`src/rtl/run_controller_pkg.sv`:
```
// Shared definitions for the run controller slice:
// command opcodes, controller states and the integration count default.
package run_controller_pkg;

    localparam int unsigned CMD_NOOP        = 0;
    localparam int unsigned CMD_START       = 1;
    localparam int unsigned CMD_STOP        = 2;
    localparam int unsigned CMD_SET_FRAMES  = 3;
    localparam int unsigned CMD_CLEAR_ERROR = 4;

    localparam int unsigned DEF_COUNT = 5000;

    typedef enum logic [1:0] {
        ST_IDLE,
        ST_RUNNING,
        ST_DRAINING
    } state_t;

endpackage

```
`src/rtl/run_controller_if.sv`:
```
// Command bus from the USB command path into the run controller.
// The host side drives it; the controller only listens.
interface run_controller_if #(
    parameter int CMD_W = 16
) ();

    logic             cmd_valid;
    logic [CMD_W-1:0] cmd_word;

    modport master (output cmd_valid, output cmd_word);
    modport slave  (input  cmd_valid, input  cmd_word);

endinterface

```
`src/rtl/run_controller_command_decoder.sv`:
```
// Splits a command word into opcode and value and
// produces one-hot strobes qualified by cmd_valid.
module command_decoder
    import run_controller_pkg::*;
#(
    parameter int CMD_W = 16,
    parameter int OP_W  = 3,
    parameter int VAL_W = CMD_W - OP_W
) (
    input  logic             cmd_valid,
    input  logic [CMD_W-1:0] cmd_word,
    output logic [VAL_W-1:0] value,
    output logic             is_start,
    output logic             is_stop,
    output logic             is_set_frames,
    output logic             is_clear,
    output logic             is_illegal
);

    logic [OP_W-1:0] op;

    assign op    = cmd_word[CMD_W-1 -: OP_W];
    assign value = cmd_word[VAL_W-1:0];

    assign is_start      = cmd_valid && (op == OP_W'(CMD_START));
    assign is_stop       = cmd_valid && (op == OP_W'(CMD_STOP));
    assign is_set_frames = cmd_valid && (op == OP_W'(CMD_SET_FRAMES));
    assign is_clear      = cmd_valid && (op == OP_W'(CMD_CLEAR_ERROR));
    assign is_illegal    = cmd_valid && (op > OP_W'(CMD_CLEAR_ERROR));

endmodule

```
`src/rtl/run_controller.sv`:
```
// Run/command controller: owns the running flag, integration count,
// frame-limited runs with auto-stop and graceful (draining) stop.
module run_controller
    import run_controller_pkg::*;
#(
    parameter int CMD_W         = 16,
    parameter int OP_W          = 3,
    parameter int COUNT_W       = 32,
    parameter int SCALE_SHIFT   = 2,
    parameter int FRAME_W       = 16,
    parameter int DEFAULT_COUNT = DEF_COUNT
) (
    input  logic               clk_in,
    input  logic               reset,
    run_controller_if.slave    cmd,
    input  logic               frame_done,
    output logic               running,
    output logic [COUNT_W-1:0] integration_clock_count,
    output logic [FRAME_W-1:0] frame_count,
    output logic               run_start,
    output logic               run_stop,
    output logic               cmd_error,
    output logic               is_on,
    output logic               is_off
);

    localparam int VAL_W = CMD_W - OP_W;
    localparam int TW    = (VAL_W < FRAME_W) ? VAL_W : FRAME_W;

    logic [VAL_W-1:0] value;
    logic is_start, is_stop, is_set_frames, is_clear, is_illegal;

    command_decoder #(
        .CMD_W (CMD_W),
        .OP_W  (OP_W),
        .VAL_W (VAL_W)
    ) u_dec (
        .cmd_valid     (cmd.cmd_valid),
        .cmd_word      (cmd.cmd_word),
        .value         (value),
        .is_start      (is_start),
        .is_stop       (is_stop),
        .is_set_frames (is_set_frames),
        .is_clear      (is_clear),
        .is_illegal    (is_illegal)
    );

    state_t             state_q, state_d;
    logic [COUNT_W-1:0] icc_q, icc_d;
    logic [FRAME_W-1:0] fc_q, fc_d, fc_inc;
    logic [FRAME_W-1:0] tgt_q, tgt_d;
    logic               err_q, err_d;
    logic               start_q, start_d;
    logic               stop_q, stop_d;

    assign fc_inc = (&fc_q) ? fc_q : fc_q + FRAME_W'(1);

    // State register and all registered outputs
    always_ff @(posedge clk_in or posedge reset) begin
        if (reset) begin
            state_q <= ST_IDLE;
            icc_q   <= COUNT_W'(DEFAULT_COUNT);
            fc_q    <= '0;
            tgt_q   <= '0;
            err_q   <= 1'b0;
            start_q <= 1'b0;
            stop_q  <= 1'b0;
        end else begin
            state_q <= state_d;
            icc_q   <= icc_d;
            fc_q    <= fc_d;
            tgt_q   <= tgt_d;
            err_q   <= err_d;
            start_q <= start_d;
            stop_q  <= stop_d;
        end
    end

    // Next state, counters, error flag and start/stop pulses
    always_comb begin
        state_d = state_q;
        icc_d   = icc_q;
        fc_d    = fc_q;
        tgt_d   = tgt_q;
        err_d   = err_q;
        start_d = 1'b0;
        stop_d  = 1'b0;

        if (is_illegal) err_d = 1'b0 | 1'b1;
        if (is_clear)   err_d = 1'b0;

        unique case (state_q)
            ST_IDLE: begin
                if (is_start) begin
                    if (value != '0) begin
                        icc_d   = COUNT_W'(value) << SCALE_SHIFT;
                        fc_d    = '0;
                        state_d = ST_RUNNING;
                        start_d = 1'b1;
                    end else begin
                        err_d = 1'b1;
                    end
                end
                if (is_set_frames) tgt_d = FRAME_W'(value[TW-1:0]);
            end
            ST_RUNNING: begin
                if (is_start || is_set_frames) err_d = 1'b1;
                if (frame_done) begin
                    fc_d = fc_inc;
                    if (is_stop || (tgt_q != '0 && fc_inc == tgt_q)) begin
                        state_d = ST_IDLE;
                        stop_d  = 1'b1;
                    end
                end else if (is_stop) begin
                    state_d = ST_DRAINING;
                end
            end
            ST_DRAINING: begin
                if (is_start || is_set_frames) err_d = 1'b1;
                if (frame_done) begin
                    fc_d    = fc_inc;
                    state_d = ST_IDLE;
                    stop_d  = 1'b1;
                end
            end
            default: state_d = ST_IDLE;
        endcase
    end

    assign running                 = (state_q != ST_IDLE);
    assign is_on                   = running;
    assign is_off                  = ~running;
    assign integration_clock_count = icc_q;
    assign frame_count             = fc_q;
    assign run_start               = start_q;
    assign run_stop                = stop_q;
    assign cmd_error               = err_q;

endmodule

```
`src/flat_wrapper.sv`:
```
// flat-port wrapper written by rule: the top's interface ports become plain ports
module run_controller_flat import run_controller_pkg::*;
#(
    parameter int CMD_W         = 16,
    parameter int OP_W          = 3,
    parameter int COUNT_W       = 32,
    parameter int SCALE_SHIFT   = 2,
    parameter int FRAME_W       = 16,
    parameter int DEFAULT_COUNT = DEF_COUNT
)
  (clk_in, reset, frame_done, running, integration_clock_count, frame_count, run_start, run_stop, cmd_error, is_on, is_off, cmd_cmd_valid, cmd_cmd_word);
  run_controller_if #(.CMD_W(CMD_W)) cmd_i ();
  input  logic clk_in;
  input  logic reset;
  input  logic frame_done;
  output logic running;
  output logic [COUNT_W-1:0] integration_clock_count;
  output logic [FRAME_W-1:0] frame_count;
  output logic run_start;
  output logic run_stop;
  output logic cmd_error;
  output logic is_on;
  output logic is_off;
  input wire logic [$bits(cmd_i.cmd_valid)-1:0] cmd_cmd_valid;
  input wire logic [$bits(cmd_i.cmd_word)-1:0] cmd_cmd_word;
  assign cmd_i.cmd_valid = cmd_cmd_valid;
  assign cmd_i.cmd_word = cmd_cmd_word;
  run_controller #(.CMD_W(CMD_W), .OP_W(OP_W), .COUNT_W(COUNT_W), .SCALE_SHIFT(SCALE_SHIFT), .FRAME_W(FRAME_W), .DEFAULT_COUNT(DEFAULT_COUNT)) u_core (.clk_in(clk_in), .reset(reset), .cmd(cmd_i), .frame_done(frame_done), .running(running), .integration_clock_count(integration_clock_count), .frame_count(frame_count), .run_start(run_start), .run_stop(run_stop), .cmd_error(cmd_error), .is_on(is_on), .is_off(is_off));
endmodule
```
`config.mk`:
```
export PLATFORM = ihp-sg13g2
export DESIGN_NAME = run_controller_flat
export DESIGN_NICKNAME = d
export VERILOG_FILES = /design/src/rtl/run_controller_pkg.sv /design/src/rtl/run_controller_if.sv /design/src/rtl/run_controller_command_decoder.sv /design/src/rtl/run_controller.sv /design/src/flat_wrapper.sv
export SDC_FILE = /design/constraint.sdc
export NUM_CORES = 1
export LEC_CHECK = 0
export BUFFER_PORTS_ARGS = -buffer_cell sg13g2_buf_4
export CORE_MARGIN = 20
export CORE_UTILIZATION = 54
export DETAILED_ROUTE_END_ITERATION = 7
export PLACE_DENSITY = 0.83
export SLEW_MARGIN = 20
export SYNTH_ARGS = -nofsm -noshare
export SYNTH_HDL_FRONTEND = slang
export SYNTH_SLANG_ARGS = --single-unit
```
`constraint.sdc`:
```
create_clock -name clk_in -period 2.18 [get_ports clk_in]
set_clock_uncertainty 0.2 [all_clocks]
set_input_delay 0.327 -clock clk_in [delete_from_list [all_inputs] [get_ports clk_in]]
set_output_delay 0.327 -clock clk_in [all_outputs]
set_load 0.02 [all_outputs]
```
[Word-level counts from Yosys, hierarchy flattened]
Index checks and enable logic that the tools add are counted.
Word-level totals
  bits of input ports: 20
  word-level logic and storage cells: 67
  register bits: 47
Operators by class
  reductions and logical operators: 19
  $lt $le $gt $ge: 1
  $add $sub $neg: 1
  equality and inequality tests: 13
  mux-type cells: 25
  bitwise gates (word level): 1
Operator list (number)
  16-bit two-way mux: 4
  16-bit one-hot mux with 2 select lines: 1
  16-bit by 1-bit adder with 16-bit output, second input constant: 1
  16-bit by 13-bit equality test with 1-bit output: 1
  16-bit AND reduction: 1
  16-bit nonzero test: 1
  13-bit nonzero test: 1
  2-bit two-way mux: 6
  1-bit two-way mux: 11
  3-bit by 2-bit equality test with 1-bit output, second input constant: 2
  1-bit logical AND: 6
  2-bit by 1-bit inequality test with 1-bit output, second input constant: 3
  3-bit by 2-bit inequality test with 1-bit output, second input constant: 2
  2-bit one-hot mux with 3 select lines: 1
  5-bit AND reduction: 1
  1-bit one-hot mux with 2 select lines: 2
  4-bit AND reduction: 1
  2-bit nonzero test: 2
  3-bit by 1-bit equality test with 1-bit output, second input constant: 1
  3-bit equality test, second input constant: 1
  3-bit > comparator, second input constant: 1
  3-bit AND reduction: 1
  2-bit by 1-bit equality test with 1-bit output, second input constant: 1
  2-bit equality test, second input constant: 1
  6 further kinds: 7

[Logic depth before layout (Yosys ltp)]
  word-level depth: 8
  gate-level depth with buffers: 10
  mapped depth without buffers: 7

[Modules after synthesis]
A second synthesis with hierarchy kept.
Second synthesis, totals
  cell total of the unflattened synthesis: 310
  area total of the unflattened synthesis: 4924.0 um2
Modules (own cells, without submodules)
  run_controller: cells each 287, area each 4749.8 um2, instances 1
  command_decoder: cells each 23, area each 174.2 um2, instances 1

[Least setup slack after synthesis]
OpenSTA, ideal clock, no wires.
  path type: register -> register
  start point: register u_core.fc_q[1] (netlist: u_core.frame_count[1])
  end point: register u_core.stop_q (netlist: u_core.run_stop)
  slack: 0.498 ns
  arrival time: 1.365 ns
  buffers on the path: 1
  period minus slack after synthesis: 1.682 ns
  setup time: 0.117 ns
  stages on the path, launching flop included: 9
  cell sequence: dfrbpq_1 nand4_1 buf_8 nor4_2 xor2_1 nor4_1 a221oi_1 nor4_2 a21o_1
Between the ends
  word-level cells in the longest chain between the ends: 8
Ends and longest elaborated chain
  start: declaration: RTL line run_controller.sv:50  | logic [FRAME_W-1:0] fc_q, fc_d, fc_inc;
  start signal: assignment: RTL line run_controller.sv:63  | fc_q <= '0;
  start signal: assignment: RTL line run_controller.sv:71  | fc_q <= fc_d;
  16-bit by 1-bit adder with 16-bit output or 16-bit AND reduction (tied branches): RTL line run_controller.sv:56  | assign fc_inc = (&fc_q) ? fc_q : fc_q + FRAME_W'(1);
  16-bit two-way mux (*): RTL line run_controller.sv:56
  16-bit by 13-bit equality test with 1-bit output (*): RTL line run_controller.sv:110  | if (is_stop || (tgt_q != '0 && fc_inc == tgt_q)) begin
  1-bit logical AND (*): RTL line run_controller.sv:110
  1-bit logical OR (*): RTL line run_controller.sv:110
  1-bit two-way mux (*): RTL line run_controller.sv:110
  1-bit two-way mux (*): RTL line run_controller.sv:108  | if (frame_done) begin
  1-bit one-hot mux with 2 select lines (*): RTL line run_controller.sv:92  | unique case (state_q)
  net u_core.stop_d: RTL line run_controller.sv:54  | logic stop_q, stop_d;
  end signal: assignment: RTL line run_controller.sv:75  | stop_q <= stop_d;
  end: declaration: RTL line run_controller.sv:54
The timed path passes the listed nets; every way through them passes the cells marked *.
A chain may end at the register's enable or synchronous reset.

[Final worst setup path]
Same ends and word-level chain as after synthesis.

==> impl_metrics.env <==
export IMPL_fin_tns_setup_ns=0
export IMPL_cts_setup_buffers=0
export IMPL_clock_sinks=47
export IMPL_wl_per_cell_um=25.96
export IMPL_path_max_fanout=7
export IMPL_timing_worst_setup_path_type="reg -> reg"
export IMPL_synth_distinct_cells=32
export IMPL_core_rowCount=24
export IMPL_crit_reg2reg_launch="u_core.frame_count[1]"
export IMPL_dr_wl_metal3_mm=4.457
export IMPL_peakVddDrop_mv=4.284
export IMPL_yosysWarnings=1
export IMPL_rr_worst_depth=7
export IMPL_drc=0
export IMPL_ant_nets=0
export IMPL_metal4_length_um=436
export IMPL_antenna_found_initial=0
export IMPL_syn_area_per_cell_um2=16.14
export IMPL_yosysTopAreaCellShare_pct=47.09
export IMPL_netlist_top_cells_count="47 x dfrbpq_1, 25 x o21ai_1, 24 x buf_1, 24 x nor2_1, 22 x nand2_1"
export IMPL_drv_fanout=0
export IMPL_rsz0062_at_grt="no"
export IMPL_critPathArrivalTime_ns=1.96
export IMPL_drtPass1Iterations=4
export IMPL_clock_path_buffers=2
export IMPL_hold_class="in -> reg"
export IMPL_end_kind="register"
export IMPL_dpl_cell_count=370
export IMPL_area_delta_synth_final_pct=19.00
export IMPL_synthCells=303
export IMPL_cap_viol_max_count=0
export IMPL_yosysSeqAreaShare_pct=47.09
export IMPL_place_congestion=0.5230
export IMPL_nWellTaps=0
export IMPL_maxSlewViolCount=0
export IMPL_vias_per_cell=6.195
export IMPL_max_freq_ghz=0.4899
export IMPL_cts_resized=0
export IMPL_cts_hold_buf=0
export IMPL_grt_overflow=0
export IMPL_final_cells=380
export IMPL_clk_latency_ns=0.23
export IMPL_max_slew_worst_pin_slew_ns=0.4607
export IMPL_netlist_top_cells_area="dfrbpq_1 47%, mux2_1 6.3%, o21ai_1 4.6%"
export IMPL_antennaDiodeCount=0
export IMPL_track_usage_pct=7.830
export IMPL_cts_tree="built"
export IMPL_dp_hpwl_mm=8.090
export IMPL_synth_seq_cells=47
export IMPL_io_buffers=54
export IMPL_setup_worst_path_end="u_core.run_stop"
export IMPL_path_clk_slew_ns=0.05
export IMPL_die_area_um2=18270
export IMPL_cts_root_buf="buf_4"
export IMPL_fillCellCount=431
export IMPL_ios=74
export IMPL_startpoint_type="register"
export IMPL_setup_viol=0
export IMPL_ff2ff_setup_slack_ns=0.14
export IMPL_finalHoldViolCount=0
export IMPL_die_w_um=135.2
export IMPL_num_vias=2354
export IMPL_final_period_utilization_pct=93.64
export IMPL_wl_metal2_mm=4.969
export IMPL_status="finished clean"
export IMPL_synth_most_common_cell="dfrbpq_1"
export IMPL_grt_pass1_vias=2415
export IMPL_reg2reg_to="u_core.run_stop"
export IMPL_p_per_area_nw_per_um2=421.7
export IMPL_core_area_um2=8578
export IMPL_crit_required_ns=2.10
export IMPL_grt_pass1_wl_mm=15.63
export IMPL_htreeDepth=3
export IMPL_leakage_nw=205.7
export IMPL_syn_area_um2=4890
export IMPL_drtIter0Drc=154
export IMPL_numCtsBuffers=9
export IMPL_nets=401
export IMPL_initial_core_util_pct=57.00
export IMPL_ys_flop_type="dfrbpq_1"
export IMPL_die_y_um=135.2
export IMPL_finalCriticalPeriod_ns=2.041
export IMPL_synth_area_leader_cell="dfrbpq_1"
export IMPL_grt_max_degree=9
export IMPL_slew_headroom_pct=81.63
export IMPL_critPathLaunch="u_core.frame_count[1]"
export IMPL_drt_wl_total_mm=9.863
export IMPL_drive_gt1_share_pct=18.95
-- metal layers --
metal   part of all wire [%]  global-route usage, %
Metal2                    50                  19.99
Metal3                    45                  12.24
Metal4                   4.4                0.05247
Metal5                     0                      0
-- logic make-up after synthesis --
logic type / synth area share [%]
simple gates: 21.78
compound gates: 11.80
buf+inv: 8.720
flops: 47.09
mux: 6.308
xor+xnor: 4.156
other cells: 0.1484
-- metrics by stage --
step	worst slack [ns]	area [µm²]	util, %	hold WS [ns]	power (mW)
final	0.1387	5819	67.83	0.02881	2.454
after detailed placement	0.1658	5683	66.24	0.07629	2.134
after CTS	0.1562	5819	67.83	0.02262	2.466
after global routing	0.004210	5819	67.83	0.009436	2.564
after floorplan	0.4982	5020	-	0.06252	1.894
after global placement	0.2755	5683	66.24	0.07196	2.111
-- layout make-up --
cell class | count | area [µm²] | share of cell area, %
Sequential cell | 47 | 2302 | 39.57
Timing Repair Buffer | 80 | 978.0 | 16.81
Multi-Input combinational cell | 204 | 2154 | 37.01
Inverter | 20 | 110.7 | 1.902
Clock buffer | 9 | 130.6 | 2.245
Tie cell | 19 | 137.9 | 2.370
Clock inverter | 1 | 5.443 | 0.09355
-- placed cells by master, fill, tap and decap left out, types with 7 or more instances in the layout --
cell and n:
a21oi_1 16, a221oi_1 7, buf_1 23, buf_4 63, dfrbpq_1 47, inv_1 20, mux2_1 17, nand2_1 22
nand3_1 9, nor2_1 24, nor2b_1 7, nor3_1 16, nor4_1 10, o21ai_1 25, tielo 19, xnor2_1 8
-- critical path, cell delays in order, from the launching register on --
cell	delay, ns
dfrbpq_1	0.26
nand4_1	0.40
nor4_2	0.33
xor2_1	0.16
nor4_1	0.15
a221oi_1	0.10
nor4_2	0.19
a21o_1	0.14
-- report_power, final --
part	internal, mW	switching, mW
clock network	0.153	0.183
registers	1.39	0.109
logic	0.307	0.314
total	1.85	0.605
-- sequential cells by signal, indices dropped and copies added (netlist names) --
signal                          count
u_core.cmd_error                    1
u_core.integration_clock_count     13
u_core.run_start                    1
u_core.tgt_q                       13
u_core.state_q                      2
u_core.run_stop                     1
u_core.frame_count                 16
-- worst min path at each step --
| stage | cells past startpoint | end | from | slack [ns] |
|---|---|---|---|---|
| floorplan | 2 | u_core.integration_clock_count[12] | u_core.integration_clock_count[12] | 0.06 |
| global placement | 2 | u_core.integration_clock_count[7] | u_core.integration_clock_count[7] | 0.07 |
| detailed placement | 2 | u_core.integration_clock_count[7] | u_core.integration_clock_count[7] | 0.08 |
| CTS | 2 | u_core.state_q[1] | frame_done | 0.02 |
| global route | 2 | u_core.state_q[1] | frame_done | 0.009 |
| finish | 2 | u_core.state_q[1] | frame_done | 0.03 |
Power figures use the tool's default switching activity.
